### src/rtl/uart_tx_pkg.sv
// Shared register map, STATUS bit positions and transmitter state encoding
// for the memory-mapped UART transmitter.
package uart_tx_pkg;

    localparam logic [3:0] UART_TXDATA = 4'h0;
    localparam logic [3:0] UART_STATUS = 4'h4;
    localparam logic [3:0] UART_CTRL   = 4'h8;

    localparam int unsigned STAT_FULL  = 0;
    localparam int unsigned STAT_EMPTY = 1;
    localparam int unsigned STAT_BUSY  = 2;
    localparam int unsigned STAT_OVF   = 3;

    typedef enum logic [1:0] {
        ST_IDLE  = 2'd0,
        ST_START = 2'd1,
        ST_DATA  = 2'd2,
        ST_STOP  = 2'd3
    } tx_state_e;

endpackage

### src/rtl/sync_fifo.sv
// Synchronous FIFO with power-of-two depth; a push while full is still
// accepted when a pop happens in the same cycle.
module sync_fifo #(
    parameter int unsigned WIDTH = 8,
    parameter int unsigned DEPTH = 4
) (
    input  logic                       clk_i,
    input  logic                       reset_i,
    input  logic                       push_i,
    input  logic [WIDTH-1:0]           wdata_i,
    input  logic                       pop_i,
    output logic [WIDTH-1:0]           rdata_o,
    output logic                       full_o,
    output logic                       empty_o,
    output logic [$clog2(DEPTH):0]     count_o
);

    localparam int unsigned AW = $clog2(DEPTH);

    logic [WIDTH-1:0] mem_q [DEPTH];
    logic [AW-1:0]    wr_ptr_q, wr_ptr_d;
    logic [AW-1:0]    rd_ptr_q, rd_ptr_d;
    logic [AW:0]      count_q, count_d;
    logic             push_ok, pop_ok;

    assign full_o  = (count_q == (AW+1)'(DEPTH));
    assign empty_o = (count_q == '0);
    assign count_o = count_q;
    assign rdata_o = mem_q[rd_ptr_q];

    assign pop_ok  = pop_i && !empty_o;
    assign push_ok = push_i && (!full_o || pop_ok);

    // Pointers are exactly AW bits wide, so plain increment wraps modulo DEPTH.
    always_comb begin
        wr_ptr_d = wr_ptr_q;
        rd_ptr_d = rd_ptr_q;
        count_d  = count_q;
        if (push_ok) wr_ptr_d = wr_ptr_q + 1'b1;
        if (pop_ok)  rd_ptr_d = rd_ptr_q + 1'b1;
        case ({push_ok, pop_ok})
            2'b10:   count_d = count_q + 1'b1;
            2'b01:   count_d = count_q - 1'b1;
            default: count_d = count_q;
        endcase
    end

    always_ff @(posedge clk_i) begin
        if (reset_i) begin
            wr_ptr_q <= '0;
            rd_ptr_q <= '0;
            count_q  <= '0;
        end else begin
            wr_ptr_q <= wr_ptr_d;
            rd_ptr_q <= rd_ptr_d;
            count_q  <= count_d;
        end
    end

    always_ff @(posedge clk_i) begin
        if (push_ok) mem_q[wr_ptr_q] <= wdata_i;
    end

endmodule

### src/rtl/mmio_uart_tx.sv
// MMIO UART transmitter: register decode, TX FIFO and 8N1 serialiser with a
// registered tx pin and registered empty interrupt.
module mmio_uart_tx
    import uart_tx_pkg::*;
#(
    parameter int unsigned CLKS_PER_BIT = 4,
    parameter int unsigned FIFO_DEPTH   = 4
) (
    input  logic        clk,
    input  logic        reset,
    input  logic        mmio_we,
    input  logic        mmio_re,
    input  logic [3:0]  mmio_addr,
    input  logic [31:0] mmio_wdata,
    output logic [31:0] mmio_rdata,
    output logic        tx,
    output logic        irq_empty
);

    localparam int unsigned CW     = $clog2(FIFO_DEPTH) + 1;
    localparam logic [15:0] RELOAD = 16'(CLKS_PER_BIT - 1);

    tx_state_e   state_q, state_d;
    logic [15:0] baud_q, baud_d;
    logic [2:0]  bit_q, bit_d;
    logic [7:0]  shift_q, shift_d;
    logic        tx_q, tx_d;
    logic        irq_q, irq_d;
    logic        ovf_q, ovf_d;

    logic          push_req, push_ok, pop;
    logic [7:0]    fifo_head;
    logic          fifo_full, fifo_empty;
    logic [CW-1:0] fifo_count, cnt_next;
    logic          unused_wdata;

    assign unused_wdata = ^mmio_wdata[31:8];
    assign push_req     = mmio_we && (mmio_addr == UART_TXDATA);
    assign push_ok      = push_req && (!fifo_full || pop);

    sync_fifo #(
        .WIDTH (8),
        .DEPTH (FIFO_DEPTH)
    ) u_fifo (
        .clk_i   (clk),
        .reset_i (reset),
        .push_i  (push_req),
        .wdata_i (mmio_wdata[7:0]),
        .pop_i   (pop),
        .rdata_o (fifo_head),
        .full_o  (fifo_full),
        .empty_o (fifo_empty),
        .count_o (fifo_count)
    );

    always_comb begin
        state_d = state_q;
        baud_d  = baud_q;
        bit_d   = bit_q;
        shift_d = shift_q;
        pop     = 1'b0;
        case (state_q)
            ST_IDLE: begin
                if (!fifo_empty) begin
                    pop     = 1'b1;
                    shift_d = fifo_head;
                    baud_d  = RELOAD;
                    bit_d   = '0;
                    state_d = ST_START;
                end
            end
            ST_START: begin
                if (baud_q == '0) begin
                    baud_d  = RELOAD;
                    bit_d   = '0;
                    state_d = ST_DATA;
                end else begin
                    baud_d = baud_q - 16'd1;
                end
            end
            ST_DATA: begin
                if (baud_q == '0) begin
                    baud_d = RELOAD;
                    if (bit_q == 3'd7) state_d = ST_STOP;
                    else               bit_d   = bit_q + 3'd1;
                end else begin
                    baud_d = baud_q - 16'd1;
                end
            end
            ST_STOP: begin
                if (baud_q == '0) state_d = ST_IDLE;
                else              baud_d  = baud_q - 16'd1;
            end
        endcase

        // tx and irq are registered, so they are derived from next-state values.
        case (state_d)
            ST_START: tx_d = 1'b0;
            ST_DATA:  tx_d = shift_d[bit_d];
            default:  tx_d = 1'b1;
        endcase

        cnt_next = fifo_count + {{(CW-1){1'b0}}, push_ok} - {{(CW-1){1'b0}}, pop};
        irq_d    = (cnt_next == '0) && (state_d == ST_IDLE);

        ovf_d = ovf_q;
        if (push_req && !push_ok)
            ovf_d = 1'b1;
        else if (mmio_we && (mmio_addr == UART_CTRL) && mmio_wdata[0])
            ovf_d = 1'b0;
    end

    always_ff @(posedge clk) begin
        if (reset) begin
            state_q <= ST_IDLE;
            baud_q  <= '0;
            bit_q   <= '0;
            shift_q <= '0;
            tx_q    <= 1'b1;
            irq_q   <= 1'b1;
            ovf_q   <= 1'b0;
        end else begin
            state_q <= state_d;
            baud_q  <= baud_d;
            bit_q   <= bit_d;
            shift_q <= shift_d;
            tx_q    <= tx_d;
            irq_q   <= irq_d;
            ovf_q   <= ovf_d;
        end
    end

    always_comb begin
        mmio_rdata = '0;
        if (mmio_re && (mmio_addr == UART_STATUS)) begin
            mmio_rdata[STAT_FULL]  = fifo_full;
            mmio_rdata[STAT_EMPTY] = fifo_empty;
            mmio_rdata[STAT_BUSY]  = (state_q != ST_IDLE);
            mmio_rdata[STAT_OVF]   = ovf_q;
        end
    end

    assign tx        = tx_q;
    assign irq_empty = irq_q;

endmodule

### config.mk
export PLATFORM = asap7
export DESIGN_NAME = mmio_uart_tx
export DESIGN_NICKNAME = d
export VERILOG_FILES = /design/src/rtl/uart_tx_pkg.sv /design/src/rtl/sync_fifo.sv /design/src/rtl/mmio_uart_tx.sv
export SDC_FILE = /design/constraint.sdc
export NUM_CORES = 1
export LEC_CHECK = 0
export BUFFER_PORTS_ARGS = -buffer_cell BUFx2_ASAP7_75t_R
export CAP_MARGIN = 10
export CORE_MARGIN = 1
export CORE_UTILIZATION = 33
export CORNER = WC
export CTS_CLUSTER_SIZE = 24
export DETAILED_ROUTE_END_ITERATION = 6
export HOLD_SLACK_MARGIN = 12.0
export PLACE_DENSITY = 0.57
export SYNTH_ARGS = -nofsm -noshare
export SYNTH_HDL_FRONTEND = slang
export SYNTH_SLANG_ARGS = --single-unit
### constraint.sdc
# times in ps, capacitances in fF
create_clock -name clk -period 570 [get_ports clk]
set_input_delay 0 -clock clk [delete_from_list [all_inputs] [get_ports clk]]
set_output_delay 0 -clock clk [all_outputs]
set_load 10 [all_outputs]
==> Yosys cells after proc, flatten, opt, wreduce, memory -nomap -nowiden <==
Memory sizes are Yosys's and may differ from the RTL's. A register that Yosys moved wholly into a read port is not among the register bits.
Index checks and enable logic that the tools add are counted.
{ "totals": {"n_memories": 1, "register_bits": 39, "out_inout_bits": 34, "input_bits": 40, "ram_bits": 32, "elab_cells": 88} }
{ "mem_list": {"columns": ["memory", "depth", "width", "rd", "rd_clocked_by_memory_dff", "write_ports", "line_no", "text"], "rows": [
  ["u_fifo.mem_q", 4, 8, 1, 1, 1, "sync_fifo.sv:20", "logic [WIDTH-1:0] mem_q [DEPTH];"]
]} }
{ "op_classes": {"n_reduce_logical": 25, "n_lt_le_gt_ge": 1, "add_sub_neg": 8, "mux": 30, "eq_ne": 13} }
{ "ops": {"columns": ["cell", "n"], "rows": [
  ["16-bit 2-to-1 mux", 3],
  ["16-bit one-hot mux with 3 select lines", 1],
  ["16-bit zero test", 1],
  ["8-bit 2-to-1 mux", 2],
  ["16-bit by 1-bit subtractor with 16-bit output, second input constant", 1],
  ["2-bit 2-to-1 mux", 7],
  ["3-bit 2-to-1 mux", 4],
  ["1-bit logical AND", 9],
  ["3-bit one-hot mux with 3 select lines", 1],
  ["2-bit equality test, second input constant", 4],
  ["2-bit one-hot mux with 4 select lines", 1],
  ["1-bit 2-to-1 mux", 7],
  ["3-bit by 1-bit adder with 3-bit output, second input constant", 2],
  ["2-bit by 1-bit equality test with 1-bit output, second input constant", 3],
  ["3-bit equality test, second input constant", 2],
  ["3-bit zero test", 2],
  ["3-bit one-hot mux with 2 select lines", 1],
  ["2-bit nonzero test", 3],
  ["2-bit by 1-bit adder with 2-bit output, second input constant", 2],
  ["4-bit by 3-bit equality test with 1-bit output, second input constant", 1],
  ["4-bit equality test, second input constant", 1],
  ["2-bit zero test", 2],
  ["4-bit zero test", 1],
  ["3-bit by 4-bit < comparator with 1-bit output, second input constant", 1],
  ["11 further kinds", 15]
]} }

==> Depth between registers and ports, before layout <==
Gate-level depths: netlist of run 1.
{ "depth": {"ltp_word": 9, "ltp_mapped": 11, "ltp_nobuf": 9} }

==> Modules after synthesis <==
From an unflattened synthesis of run 1, not the netlist that was laid out.
{ "hier_totals": {"cells_unflattened": 475, "area_unflattened_um2": 59.428} }
{ "modules_own_cells": {"columns": ["mod", "seq_area_each_um2", "n_inst", "cells_each", "area_each_um2"], "rows": [
  ["mmio_uart_tx", 9.331, 1, 238, 30.297],
  ["sync_fifo", 11.956, 1, 237, 29.131]
]} }

==> Least setup slack after synthesis of run 1 <==
No wires, ideal clock.
{ "synth_path": {"kind": "flip-flop to flip-flop", "from": "reg baud_q[5]", "to": "reg tx_q, in the netlist tx", "t_arrival_ps": 504.1, "required_ps": 542.2, "n_path_buf": 0, "setup_time_ps": 27.8, "synth_period_minus_slack_ps": 531.9, "path_stages_with_launch": 10, "setup_slack_ps": 38.1, "cell_sequence": "DFFHQNx1 > AND4x2 > AND4x2 > NAND2x2 > AO221x1 > OR3x1 > OA211x2 > OA211x2 > AOI211x1 > OR3x2"} }
{ "synth_between": {"elab_chain_cells": 6, "elab_cells_between_ends": 13, "cone_classes": "eq/ne (2); mux (10); reduce/logical (1)"} }
{ "synth_lines": {"columns": ["element", "line_no", "text"], "rows": [
  ["from (decl)", "mmio_uart_tx.sv:24", "logic [15:0] baud_q, baud_d;"],
  ["from (signal assigned)", "mmio_uart_tx.sv:124", "baud_q <= baud_d;"],
  ["16-bit zero test *", "mmio_uart_tx.sv:73, mmio_uart_tx.sv:82, mmio_uart_tx.sv:91", null],
  ["3-bit 2-to-1 mux, on equally long branches", "mmio_uart_tx.sv:82, mmio_uart_tx.sv:73", null],
  ["3-bit one-hot mux with 3 select lines", "mmio_uart_tx.sv:62", "case (state_q)"],
  ["1-bit binary-select mux with 3-bit select", "mmio_uart_tx.sv:99", "ST_DATA: tx_d = shift_d[bit_d];"],
  ["1-bit 2-to-1 mux (implied by the code)", "mmio_uart_tx.sv:99", null],
  ["1-bit one-hot mux with 2 select lines *", "mmio_uart_tx.sv:97", "case (state_d)"],
  ["to (signal assigned)", "mmio_uart_tx.sv:127", "tx_q <= tx_d;"],
  ["to (decl)", "mmio_uart_tx.sv:27", "logic tx_q, tx_d;"]
]} }
Every way passes the cells marked *; elsewhere a longest branch is shown, timed or not. The select of a mux whose other input is x is not followed.
A chain may end at the register's enable or synchronous reset.

==> Worst setup path after layout of run 1 <==
{ "layout_path": {"from": "reg baud_q[6]", "to": "reg tx_q, in the netlist tx"} }
The elaborated chain is that of the path after synthesis.

==> metrics.txt, run 1 <==
# TYPE chip_impl_metric gauge
chip_impl_info{name="status",value="finished, final reports clean"} 1
chip_impl_info{name="crit_start",value="baud_q[6]"} 1
chip_impl_info{name="end_kind",value="flip-flop"} 1
chip_impl_metric{name="boundaryPins",unit=""} 74
chip_impl_metric{name="synthesized_instance_count",unit=""} 433
chip_impl_info{name="synth_common_cells",value="73 x DFFHQNx1, 45 x OA21x2, 44 x NAND2x1, 43 x AND2x2, 42 x BUFx2"} 1
chip_impl_info{name="start_kind",value="flip-flop"} 1
chip_impl_metric{name="timing.setup.tns",unit="ps"} 0
chip_impl_info{name="synthFlopType",value="DFFHQNx1"} 1
chip_impl_metric{name="cap_viol_max_count",unit=""} 0
chip_impl_metric{name="grt_pass1_wl",unit="um"} 1627
chip_impl_metric{name="design_area",unit="um2"} 64.21
chip_impl_metric{name="grt_usage",unit="%"} 5.601
chip_impl_metric{name="placed_cell_area",unit="um2"} 58.48
chip_impl_metric{name="clockBufferDepth",unit=""} 2
chip_impl_metric{name="std_cell_rows",unit=""} 47
chip_impl_metric{name="fp.coreArea",unit="um2"} 162.4
chip_impl_metric{name="final_hpwl_from_detailed_placement",unit="um"} 710.6
chip_impl_metric{name="drt-pass1-iter-count",unit=""} 4
chip_impl_metric{name="grt_max_degree",unit=""} 20
chip_impl_info{name="crit_end",value="tx"} 1
chip_impl_metric{name="reg2reg_setup_slack",unit="ps"} 22
chip_impl_metric{name="drc_errors_left",unit=""} 0
chip_impl_metric{name="r2r_cells",unit=""} 9
chip_impl_info{name="ys_top_cells_by_area",value="DFFHQNx1 39%, OA21x2 8.4%, NAND2x1 7.1%"} 1
chip_impl_metric{name="ir_drop",unit="V"} 0.002451
chip_impl_metric{name="worst-endpoint-required",unit="ps"} 644
chip_impl_metric{name="slew_viol_final",unit=""} 0
chip_impl_metric{name="final.fill_count",unit=""} 830
chip_impl_metric{name="globalRoute.totalOverflow",unit=""} 0
chip_impl_metric{name="floorplan.initialDensity",unit="%"} 33.57
chip_impl_info{name="synth_area_leader_cell",value="DFFHQNx1"} 1
chip_impl_info{name="tritoncts",value="done"} 1
chip_impl_metric{name="fin_worst_skew",unit="ps"} 6.258
chip_impl_metric{name="layout-area-overhead-vs-synth",unit="%"} 17.78
chip_impl_metric{name="synthesis_warning_total",unit=""} 1
chip_impl_metric{name="tritoncts_num_sinks",unit=""} 73
chip_impl_info{name="synth.most_common_cell",value="DFFHQNx1"} 1
chip_impl_metric{name="slew_headroom",unit="%"} 39.71
chip_impl_metric{name="cts_resized",unit=""} 0
chip_impl_metric{name="crit_path_max_fanout",unit=""} 7
chip_impl_metric{name="power_density",unit="mW/mm2"} 8955
chip_impl_metric{name="max_clock_freq",unit="MHz"} 1824
chip_impl_metric{name="die_y",unit="um"} 14.85
chip_impl_metric{name="worstPathArrival",unit="ps"} 622
chip_impl_metric{name="min_period",unit="ps"} 548.4
chip_impl_metric{name="synth_sequential_area_ratio",unit="%"} 39.05
chip_impl_metric{name="total_length_of_routed_wires",unit="um"} 983
chip_impl_metric{name="count_of_unique_library_cells_instantiated_by_yosys",unit=""} 38
chip_impl_info{name="setup_repair_after_global_routing_missed_its_margin",value="no"} 1
chip_impl_metric{name="ys_async_sr_fraction",unit="%"} 0
chip_impl_metric{name="post-synth-top-area-fraction",unit="%"} 39.05
chip_impl_metric{name="design.die.area",unit="um2"} 220.6
chip_impl_metric{name="i_o_buffers",unit=""} 21
chip_impl_metric{name="via_count",unit=""} 3687
chip_impl_metric{name="post_synth_instance_area",unit="um2"} 54.52
chip_impl_metric{name="drt_iter0_markers",unit=""} 99
chip_impl_info{name="hold_path.class",value="in2reg"} 1
chip_impl_metric{name="cts-buffers-inserted",unit=""} 9
chip_impl_metric{name="drive_above_1_share",unit="%"} 46.44
chip_impl_metric{name="syn_area_per_cell",unit="um2"} 0.1259
chip_impl_metric{name="cts.clk_slew.worst_paths",unit="ps"} 37
chip_impl_metric{name="clkLatencyLatePin",unit="ps"} 93
chip_impl_info{name="timing.rr.end",value="tx"} 1
chip_impl_metric{name="floorplan.die.width",unit="um"} 14.85
chip_impl_info{name="crit_path_kind",value="reg2reg"} 1
chip_impl_metric{name="finalSetupViolCount",unit=""} 0
chip_impl_metric{name="final_hold_viol_count",unit=""} 0
chip_impl_info{name="regToRegStartpoint",value="baud_q[6]"} 1
chip_impl_metric{name="route.detailed.vias_per_inst",unit=""} 6.015
chip_impl_metric{name="grt_pass1_vias",unit=""} 3695
chip_impl_metric{name="count_of_antenna_violating_nets_left_after_detailed_routing",unit=""} 0
chip_impl_metric{name="p_leak",unit="nW"} 867.3
chip_impl_metric{name="transition_time_of_the_tightest_slew_check_pin",unit="ps"} 192.9
chip_impl_metric{name="insertedDiodeCount",unit=""} 0
chip_impl_metric{name="nets",unit=""} 554
chip_impl_metric{name="design_power_total",unit="uW"} 575.0
chip_impl_metric{name="post-route-period-util",unit="%"} 96.21
chip_impl_metric{name="ys_ff_latch",unit=""} 73
chip_impl_metric{name="drt_wl_cell",unit="um"} 1.604
chip_impl_metric{name="cts_max_level",unit=""} 3
chip_impl_metric{name="finalWeightedCongestion",unit=""} 0.5182
chip_impl_info{name="clockRootBuffer",value="BUFx4"} 1
## final cells by class
| class | instances | area [um2] | share of cell area [%] |
|---|---|---|---|
| clock buffers | 16 | 2.741 | 4.269 |
| inverters | 35 | 1.531 | 2.384 |
| multi-input cells | 279 | 28.24 | 43.98 |
| flip-flops and latches | 73 | 21.29 | 33.15 |
| well taps | 94 | 2.741 | 4.269 |
| tie cells | 28 | 1.225 | 1.907 |
| repair buffers | 88 | 6.444 | 10.04 |
## kinds of logic after synthesis
group,Yosys count,synth area share [%]
buffers and inverters,80,9.067
AND/OR/NAND/NOR,158,26.45
flip-flops,73,39.05
other,1,0.08024
AO/OA/AOI/OAI,109,21.85
adder cells (fa/ha/maj),1,0.2407
XOR/XNOR,11,3.263
## report_power, final
group	total, mW	switching (mW)	internal (mW)
Combinational	0.280	0.139	0.140
Sequential	0.177	0.0143	0.162
Clock	0.118	0.0429	0.0754
Total	0.575	0.196	0.378
## cells in the final DEF (no fill, tap or decap), types with 17 or more instances in the layout
cell      synthesis  final
DFFHQNx1         73     73
AND2x2           43     43
AND3x1           17     17
INVx1            35     35
TIELOx1           1     28
NAND2x1          44     44
BUFx2            42     87
OA21x2           45     45
OA211x2          19     19
AO21x1           22     22
## worst min path at each step
| stage | start | cells after the start | endpoint | slack (ps) |
|---|---|---|---|---|
| after CTS | mmio_wdata[1] | 5 | u_fifo.mem_q[2][1] | 19 |
| final | mmio_wdata[1] | 5 | u_fifo.mem_q[2][1] | 23 |
| after floorplan | mmio_wdata[6] | 1 | u_fifo.mem_q[1][6] | 17 |
| after detailed placement | mmio_wdata[5] | 2 | u_fifo.mem_q[0][5] | 50 |
| after global placement | mmio_wdata[1] | 2 | u_fifo.mem_q[2][1] | 49 |
| after global routing | mmio_wdata[1] | 5 | u_fifo.mem_q[2][1] | 17 |
## repair_timing
action | 4_1_cts | 5_1_grt
endpoints found under the hold margin | 43 | 0
setup buffers | 0 | 0
hold buffers | 41 | 0
## worst max-delay path, cell delays in order (launching register included)
cell,delay (ps)
DFFHQNx1,96
AND4x2,77
AND4x2,69
NAND2x2,23
AO221x1,62
OR3x1,48
OA211x2,52
OA211x2,50
AOI211x1,21
OR3x2,29
## flip-flops by register name (all words and copies together), names as in the netlist, 2 cells and up, named ones only
name,flops
baud_q,16
bit_q,3
shift_q,8
state_q,2
u_fifo.count_o,3
u_fifo.mem_q,32
u_fifo.rd_ptr_q,2
u_fifo.wr_ptr_q,2
## layer usage
layer  vias up  wire [um]  global-route usage [%]
M1        1569          -                       -
M4          42         47                   1.974
M7           -          0                       0
M2        1961        414                   11.67
M6           0          0                       0
M3         115        488                   11.61
M5           0         32                   1.908
## metrics by stage
step	util, %	setup WS [ps]	hold slack (ps)	std cells
global placement	36.01	27.58	49.23	556
detailed placement	36.01	25.07	49.64	556
finish	39.54	21.61	22.85	613
CTS	39.54	20.77	18.85	613
floorplan	-	38.07	17.14	460
global route	39.54	4.641	17.16	613
Note: power is estimated with default switching activity, not from simulation.
==> run 2, diff against run 1 <==
--- a/config.mk
+++ b/config.mk
@@ -14,6 +14,7 @@
 export DETAILED_ROUTE_END_ITERATION = 6
 export HOLD_SLACK_MARGIN = 12.0
 export PLACE_DENSITY = 0.57
+export REMOVE_ABC_BUFFERS = 1
 export SYNTH_ARGS = -nofsm -noshare
 export SYNTH_HDL_FRONTEND = slang
 export SYNTH_SLANG_ARGS = --single-unit
==> run 2 against run 1 <==
- via count up 0.49%
- worst hold slack improved by 1.4 ps
- maximum frequency increased by 0.37%
- clock power is 23% lower
- combinational power about the same
- critical path type unchanged
- critical path depth is the same
- register-to-register slack gained 2 ps
- first-iteration DRC count down 39%
- final area fell by 1.1%
- global-route usage is essentially flat
- core utilization decreased by 0.44 points
==> metrics.txt, run 2 (synthesis results as in run 1) <==
# TYPE chip_impl_metric gauge
chip_impl_info{name="status",value="finished, final reports clean"} 1
chip_impl_metric{name="p_leak",unit="nW"} 855.2
chip_impl_info{name="hold_path.class",value="in2reg"} 1
chip_impl_metric{name="worstPathArrival",unit="ps"} 620
chip_impl_metric{name="insertedDiodeCount",unit=""} 0
chip_impl_info{name="top_flop_regs",value="u_fifo.mem_q (32), baud_q (16), shift_q (8)"} 1
chip_impl_metric{name="crit_path_max_fanout",unit=""} 7
chip_impl_metric{name="clockBufferDepth",unit=""} 2
chip_impl_metric{name="std_cell_rows",unit=""} 47
chip_impl_metric{name="worst-endpoint-required",unit="ps"} 644
chip_impl_info{name="crit_path_kind",value="reg2reg"} 1
chip_impl_metric{name="cts_resized",unit=""} 0
chip_impl_info{name="tritoncts",value="done"} 1
chip_impl_metric{name="grt_pass1_vias",unit=""} 3588
chip_impl_metric{name="final_core_util",unit="%"} 39.10
chip_impl_metric{name="max_clock_freq",unit="MHz"} 1830
chip_impl_metric{name="cts.clk_slew.worst_paths",unit="ps"} 37
chip_impl_metric{name="boundaryPins",unit=""} 74
chip_impl_metric{name="die_y",unit="um"} 14.85
chip_impl_metric{name="finalWeightedCongestion",unit=""} 0.5399
chip_impl_metric{name="final.fill_count",unit=""} 831
chip_impl_metric{name="ir_drop",unit="V"} 0.002199
chip_impl_metric{name="cts_setup_buffers",unit=""} 0
chip_impl_metric{name="i_o_buffers",unit=""} 21
chip_impl_metric{name="cts-buffers-inserted",unit=""} 9
chip_impl_info{name="start_kind",value="flip-flop"} 1
chip_impl_metric{name="worst_hold_slack",unit="ps"} 24.22
chip_impl_metric{name="count_of_antenna_violating_nets_left_after_detailed_routing",unit=""} 0
chip_impl_metric{name="finalSetupViolCount",unit=""} 0
chip_impl_metric{name="whs_path_depth",unit=""} 5
chip_impl_metric{name="cap_viol_max_count",unit=""} 0
chip_impl_info{name="end_kind",value="flip-flop"} 1
chip_impl_metric{name="fp.coreArea",unit="um2"} 162.4
chip_impl_metric{name="grt_usage",unit="%"} 5.562
chip_impl_metric{name="clkLatencyLatePin",unit="ps"} 93
chip_impl_metric{name="globalRoute.totalOverflow",unit=""} 0
chip_impl_info{name="leading_cell_type_in_the_layout_fill_and_taps_excluded",value="BUFx2"} 1
chip_impl_metric{name="layout-area-overhead-vs-synth",unit="%"} 16.47
chip_impl_metric{name="floorplan.initialDensity",unit="%"} 33.57
chip_impl_metric{name="r2r_cells",unit=""} 9
chip_impl_metric{name="route.detailed.vias_per_inst",unit=""} 6.064
chip_impl_metric{name="drive_above_1_share",unit="%"} 46.23
chip_impl_metric{name="design_power_total",unit="uW"} 548.6
chip_impl_metric{name="nets",unit=""} 553
chip_impl_metric{name="floorplan.die.width",unit="um"} 14.85
chip_impl_metric{name="cts_max_level",unit=""} 3
chip_impl_info{name="setup_repair_after_global_routing_missed_its_margin",value="no"} 1
chip_impl_metric{name="drt-pass1-iter-count",unit=""} 3
chip_impl_info{name="clockRootBuffer",value="BUFx4"} 1
chip_impl_info{name="register_ranked_first_by_flip_flop_count",value="u_fifo.mem_q"} 1
chip_impl_metric{name="tritoncts_num_sinks",unit=""} 73
chip_impl_metric{name="drc_errors_left",unit=""} 0
chip_impl_metric{name="drt_iter0_markers",unit=""} 60
chip_impl_metric{name="timing.setup.tns",unit="ps"} 0
chip_impl_metric{name="design.die.area",unit="um2"} 220.6
chip_impl_metric{name="slew_viol_final",unit=""} 0
chip_impl_metric{name="via_count",unit=""} 3705
chip_impl_metric{name="fin_worst_skew",unit="ps"} 6.504
chip_impl_metric{name="grt_pass1_wl",unit="um"} 1612
chip_impl_metric{name="total_length_of_routed_wires",unit="um"} 959
chip_impl_metric{name="largest_reg_flops",unit=""} 32
chip_impl_metric{name="drt_wl_cell",unit="um"} 1.570
chip_impl_metric{name="slew_headroom",unit="%"} 41.33
chip_impl_metric{name="final_hold_viol_count",unit=""} 0
chip_impl_metric{name="final_hpwl_from_detailed_placement",unit="um"} 692.8
chip_impl_metric{name="min_period",unit="ps"} 546.4
chip_impl_metric{name="power_density",unit="mW/mm2"} 8641
chip_impl_metric{name="transition_time_of_the_tightest_slew_check_pin",unit="ps"} 187.7
chip_impl_metric{name="grt_max_degree",unit=""} 20
chip_impl_metric{name="post-route-period-util",unit="%"} 95.85
chip_impl_info{name="commonest_cells_after_routing_fill_and_taps_aside",value="81 x BUFx2, 73 x DFFHQNx1, 45 x OA21x2"} 1
## run 2: cell types whose count changed in the layout (fill, tap and decap cells not counted)
cell    change
INVx3       +1
BUFx24      -2
INVx6       +1
BUFx6f      +1
BUFx3       +3
BUFx2       -6
## run 2: metal layers
metal | global-route usage (%) | wire length (um) | vias to the layer above
M1 | - | - | 1566
M3 | 11.27 | 474 | 119
M5 | 1.779 | 32 | 0
M2 | 11.88 | 400 | 1976
M7 | 0 | 0 | -
M6 | 0 | 0 | 0
M4 | 2.115 | 52 | 44
## run 2: power breakdown
part           internal, mW  switching, mW  leakage (nW)  total (mW)
clock network        0.0483         0.0423          36.0      0.0906
registers             0.162         0.0142           211       0.177
logic                 0.142          0.138           608       0.281
## run 2: worst paths after layout
| check | to | start | slack (ps) |
|---|---|---|---|
| worst max-delay path | tx | baud_q[6] | 24 |
| worst min-delay path | u_fifo.mem_q[0][3] | mmio_wdata[3] | 24 |
| worst max register to register | tx | baud_q[6] | 24 |
| worst min register to register | u_fifo.mem_q[2][6] | u_fifo.mem_q[2][6] | 97 |
## run 2: layout make-up
cell class / count / area (um2) / share of cell area (%)
Multi-Input combinational cell: 279 / 28.24 / 44.48
Clock inverter: 2 / 0.1895 / 0.2985
Tie cell: 28 / 1.225 / 1.929
Clock buffer: 13 / 1.793 / 2.824
Inverter: 35 / 1.531 / 2.411
Timing Repair Buffer: 87 / 6.488 / 10.22
Tap cell: 94 / 2.741 / 4.317
Sequential cell: 73 / 21.29 / 33.52
## run 2: repair_timing
| action | CTS | global route |
|---|---|---|
| endpoints found under the setup margin | 0 | 0 |
| hold buffers | 41 | 0 |
| hold endpoints to repair | 43 | 0 |
## run 2: metrics by stage
step / area [um2] / cells / setup WS [ps]
after floorplan: 52.28 / 415 / -23.96
after global placement: 58.52 / 555 / 27.87
after detailed placement: 58.52 / 555 / 23.78
after CTS: 63.50 / 611 / 23.12
after global routing: 63.50 / 611 / 8.237
final: 63.50 / 611 / 23.64
## run 2: critical path, stage by stage, from the launching register on
cell,delay [ps]
DFFHQNx1,95
AND4x2,76
AND4x2,69
NAND2x2,22
AO221x1,63
OR3x1,49
OA211x2,53
OA211x2,50
AOI211x1,22
OR3x2,29
==> run 3, diff against run 2 <==
--- a/config.mk
+++ b/config.mk
@@ -14,7 +14,8 @@
 export DETAILED_ROUTE_END_ITERATION = 6
 export HOLD_SLACK_MARGIN = 12.0
 export PLACE_DENSITY = 0.57
-export REMOVE_ABC_BUFFERS = 1
 export SYNTH_ARGS = -nofsm -noshare
 export SYNTH_HDL_FRONTEND = slang
+export SYNTH_HIERARCHICAL = 1
+export SYNTH_MINIMUM_KEEP_SIZE = 0
 export SYNTH_SLANG_ARGS = --single-unit
==> run 3 against run 2 <==
- final area increased by 4.0%
- routed wire length is 16% higher
- register-to-register slack improved by 22 ps
- count of clock-buffer cells in the layout is 1 lower
- global-route usage rose by 0.25 points
- core utilization fell by 1.8 points
- die area grew 7.8%
- non-clock buffer count is 10 lower
- synthesized cell count rose by 9.7%
- combinational power is 89% lower
- clock power decreased by 12%
- setup slack gained 22 ps
- critical path type unchanged
==> metrics.txt, run 3 <==
# TYPE chip_impl_metric gauge
chip_impl_info{name="status",value="finished, final reports clean"} 1
chip_impl_metric{name="drt_wl_cell",unit="um"} 1.762
chip_impl_metric{name="final_core_util",unit="%"} 37.29
chip_impl_metric{name="total_length_of_routed_wires",unit="um"} 1117
chip_impl_metric{name="route.detailed.vias_per_inst",unit=""} 6.473
chip_impl_metric{name="ir_drop",unit="V"} 0.0008135
chip_impl_metric{name="post-synth-top-area-fraction",unit="%"} 35.82
chip_impl_metric{name="ys_async_sr_fraction",unit="%"} 0
chip_impl_metric{name="final_hpwl_from_detailed_placement",unit="um"} 795.3
chip_impl_info{name="synthFlopType",value="DFFHQNx1"} 1
chip_impl_metric{name="min_period",unit="ps"} 524.2
chip_impl_metric{name="whs_path_depth",unit=""} 6
chip_impl_info{name="regToRegStartpoint",value="state_q[0]"} 1
chip_impl_metric{name="reg2reg_setup_slack",unit="ps"} 46
chip_impl_metric{name="transition_time_of_the_tightest_slew_check_pin",unit="ps"} 171.0
chip_impl_metric{name="slew_viol_final",unit=""} 0
chip_impl_metric{name="grt_pass1_vias",unit=""} 3982
chip_impl_info{name="hold-path-endpoint",value="baud_q[1]"} 1
chip_impl_metric{name="timing.setup.tns",unit="ps"} 0
chip_impl_info{name="end_kind",value="flip-flop"} 1
chip_impl_metric{name="count_of_unique_library_cells_instantiated_by_yosys",unit=""} 40
chip_impl_metric{name="clkLatencyLatePin",unit="ps"} 95
chip_impl_metric{name="via_count",unit=""} 4104
chip_impl_metric{name="fin_worst_skew",unit="ps"} 6.953
chip_impl_metric{name="place.detailed.instances",unit=""} 581
chip_impl_metric{name="cts-buffers-inserted",unit=""} 9
chip_impl_info{name="crit_start",value="state_q[0]"} 1
chip_impl_metric{name="synthesis_warning_total",unit=""} 33
chip_impl_metric{name="final_hold_viol_count",unit=""} 0
chip_impl_info{name="list_of_cells_traversed_by_the_critical_path",value="NAND2x1 -> OR2x2 -> INVx4 -> OR4x1 -> BUFx2 -> AOI21x1 -> AO21x1 -> BUFx2"} 1
chip_impl_metric{name="grt_max_degree",unit=""} 24
chip_impl_metric{name="cap_viol_max_count",unit=""} 0
chip_impl_metric{name="drc_errors_left",unit=""} 0
chip_impl_metric{name="r2r_cells",unit=""} 8
chip_impl_metric{name="nets",unit=""} 572
chip_impl_info{name="library_cell_contributing_the_largest_single_delay_on_the_critical_path",value="DFFHQNx1"} 1
chip_impl_metric{name="floorplan.initialDensity",unit="%"} 33.54
chip_impl_metric{name="slew_headroom",unit="%"} 46.56
chip_impl_metric{name="placed_cell_area",unit="um2"} 61.62
chip_impl_info{name="path_delay_family",value="simple AND/OR/NAND/NOR gates"} 1
chip_impl_metric{name="fp.coreArea",unit="um2"} 177.2
chip_impl_info{name="timing.rr.end",value="u_fifo/mem_q[2][4]"} 1
chip_impl_metric{name="crit_path_max_fanout",unit=""} 15
chip_impl_metric{name="grt_usage",unit="%"} 5.810
chip_impl_info{name="leading_cell_type_in_the_layout_fill_and_taps_excluded",value="BUFx2"} 1
chip_impl_metric{name="synth_sequential_area_ratio",unit="%"} 35.82
chip_impl_metric{name="cts_max_level",unit=""} 3
chip_impl_metric{name="stdcell_count",unit=""} 634
chip_impl_metric{name="post-route-period-util",unit="%"} 91.96
chip_impl_metric{name="clockBufferDepth",unit=""} 2
chip_impl_metric{name="worst-endpoint-required",unit="ps"} 647
chip_impl_metric{name="cts.clk_slew.worst_paths",unit="ps"} 34
chip_impl_metric{name="drt_iter0_markers",unit=""} 56
chip_impl_info{name="timing.hold.worst.start",value="reset"} 1
chip_impl_info{name="clockRootBuffer",value="BUFx4"} 1
chip_impl_metric{name="tritoncts_num_sinks",unit=""} 73
chip_impl_metric{name="ys_ff_latch",unit=""} 73
chip_impl_metric{name="finalWeightedCongestion",unit=""} 0.5444
chip_impl_metric{name="drive_above_1_share",unit="%"} 33.02
chip_impl_info{name="synth_common_cells",value="73 x DFFHQNx1, 51 x AO21x1, 50 x INVx1, 48 x BUFx2, 29 x AND3x1"} 1
chip_impl_metric{name="grt_pass1_wl",unit="um"} 1796
chip_impl_metric{name="post_synth_instance_area",unit="um2"} 59.43
chip_impl_metric{name="finalSetupViolCount",unit=""} 0
chip_impl_metric{name="number_of_buffer_and_inverter_instances_along_the_worst_setup_path",unit=""} 3
chip_impl_metric{name="worstPathArrival",unit="ps"} 601
chip_impl_metric{name="slowest_delay",unit="ps"} 117
chip_impl_info{name="synth_area_leader_cell",value="DFFHQNx1"} 1
chip_impl_metric{name="syn_area_per_cell",unit="um2"} 0.1251
chip_impl_metric{name="layout-area-overhead-vs-synth",unit="%"} 11.16
chip_impl_metric{name="boundaryPins",unit=""} 74
chip_impl_info{name="top_flop_regs",value="u_fifo/mem_q (32), baud_q (16), shift_q (8)"} 1
chip_impl_info{name="ys_top_cells_by_area",value="DFFHQNx1 36%, AO21x1 7.5%, BUFx2 5.9%"} 1
chip_impl_info{name="register_ranked_first_by_flip_flop_count",value="u_fifo/mem_q"} 1
chip_impl_metric{name="p_leak",unit="nW"} 915.5
chip_impl_metric{name="die_y",unit="um"} 15.42
chip_impl_info{name="tritoncts",value="done"} 1
chip_impl_metric{name="design_area",unit="um2"} 66.06
chip_impl_info{name="start_kind",value="flip-flop"} 1
chip_impl_info{name="commonest_cells_after_routing_fill_and_taps_aside",value="77 x BUFx2, 72 x DFFHQNx1, 51 x AO21x1"} 1
chip_impl_metric{name="largest_reg_flops",unit=""} 32
chip_impl_metric{name="i_o_buffers",unit=""} 21
chip_impl_metric{name="synthesized_instance_count",unit=""} 475
chip_impl_metric{name="design.die.area",unit="um2"} 237.7
chip_impl_info{name="synth.most_common_cell",value="DFFHQNx1"} 1
chip_impl_metric{name="cts_setup_buffers",unit=""} 0
chip_impl_metric{name="globalRoute.totalOverflow",unit=""} 0
chip_impl_info{name="crit_path_kind",value="reg2reg"} 1
chip_impl_info{name="setup_repair_after_global_routing_missed_its_margin",value="no"} 1
chip_impl_metric{name="power_density",unit="mW/mm2"} 3616
chip_impl_metric{name="count_of_antenna_violating_nets_left_after_detailed_routing",unit=""} 0
chip_impl_metric{name="std_cell_rows",unit=""} 49
chip_impl_metric{name="insertedDiodeCount",unit=""} 0
chip_impl_metric{name="floorplan.die.width",unit="um"} 15.42
chip_impl_info{name="hold_path.class",value="in2reg"} 1
chip_impl_metric{name="design_power_total",unit="uW"} 238.9
chip_impl_info{name="cpMostUsedCell",value="BUFx2"} 1
chip_impl_metric{name="drt-pass1-iter-count",unit=""} 3
chip_impl_metric{name="max_clock_freq",unit="MHz"} 1908
[run 3: changes by cell type in the layout (fill, tap and decap cells not counted), sizes merged, moves of 12 or more]
| cell | before | now |
|---|---|---|
| NAND2 | 45 | 21 |
| INV | 37 | 57 |
| AO21 | 22 | 51 |
| NOR2 | 14 | 26 |
| AND2 | 43 | 22 |
| OA21 | 45 | 17 |
[run 3: repair_timing]
action                    4_1_cts  5_1_grt
hold endpoints to repair       45        0
resized for setup               0        0
hold buffers                   38        0
[run 3: metal layers]
layer | vias to the layer above | wire (um) | track usage (%)
M4 | 47 | 62 | 2.070
M3 | 184 | 571 | 12.12
M1 | 1679 | - | -
M2 | 2194 | 439 | 11.85
M6 | 0 | 0 | 0
M7 | - | 0 | 0
M5 | 0 | 43 | 2.135
[run 3: power by group]
part	leakage (nW)	total (mW)	internal [mW]	switching (mW)
Combinational	691	0.0322	0.0114	0.0202
Clock	28.9	0.0800	0.0374	0.0426
Sequential	195	0.127	0.125	0.00144
[run 3: cells by family (layout without fill, tap and decap cells)]
group	count (synthesis)	in the layout	share of synthesized area, %
DFF	73	73	35.82
xor gates and xnor gates	13	13	3.582
buffers and inverters	112	146	12.14
and+or+nand+nor	151	151	24.80
AOI/OAI and AO/OA	125	125	23.58
other	1	28	0.07360
[run 3: worst max path at each step]
stage,cells past startpoint,endpoint,slack (ps)
after floorplan,10,tx,37
final,8,u_fifo/mem_q[2][4],46
after CTS,8,u_fifo/mem_q[2][4],45
after detailed placement,7,u_fifo/mem_q[1][5],52
after global routing,8,u_fifo/mem_q[2][4],24
after global placement,7,u_fifo/mem_q[1][7],58
[run 3: through the flow]
stage,worst slack [ps],hold WS [ps]
CTS,45.30,23.31
finish,45.85,26.32
detailed placement,51.57,46.50
global route,23.97,25.24
floorplan,36.98,-8.678
global placement,58.26,45.35
[run 3: final cells by class]
| type | count | area [um2] |
|---|---|---|
| clock buffers | 12 | 1.400 |
| clock inverters | 3 | 0.2770 |
| repair buffers | 77 | 5.628 |
| tie cells | 28 | 1.225 |
| fillers | 882 | 111.1 |
| multi-input cells | 289 | 30.88 |
| well taps | 98 | 2.858 |
| inverters | 54 | 2.493 |
| flip-flops and latches | 73 | 21.30 |
[run 3: worst register-to-register path, stage delays in order, from the launching register on]
cell      delay, ps
DFFHQNx1        117
NAND2x1          43
OR2x2            46
INVx4            25
OR4x1           111
BUFx2            85
AOI21x1          26
AO21x1           28
BUFx2            27
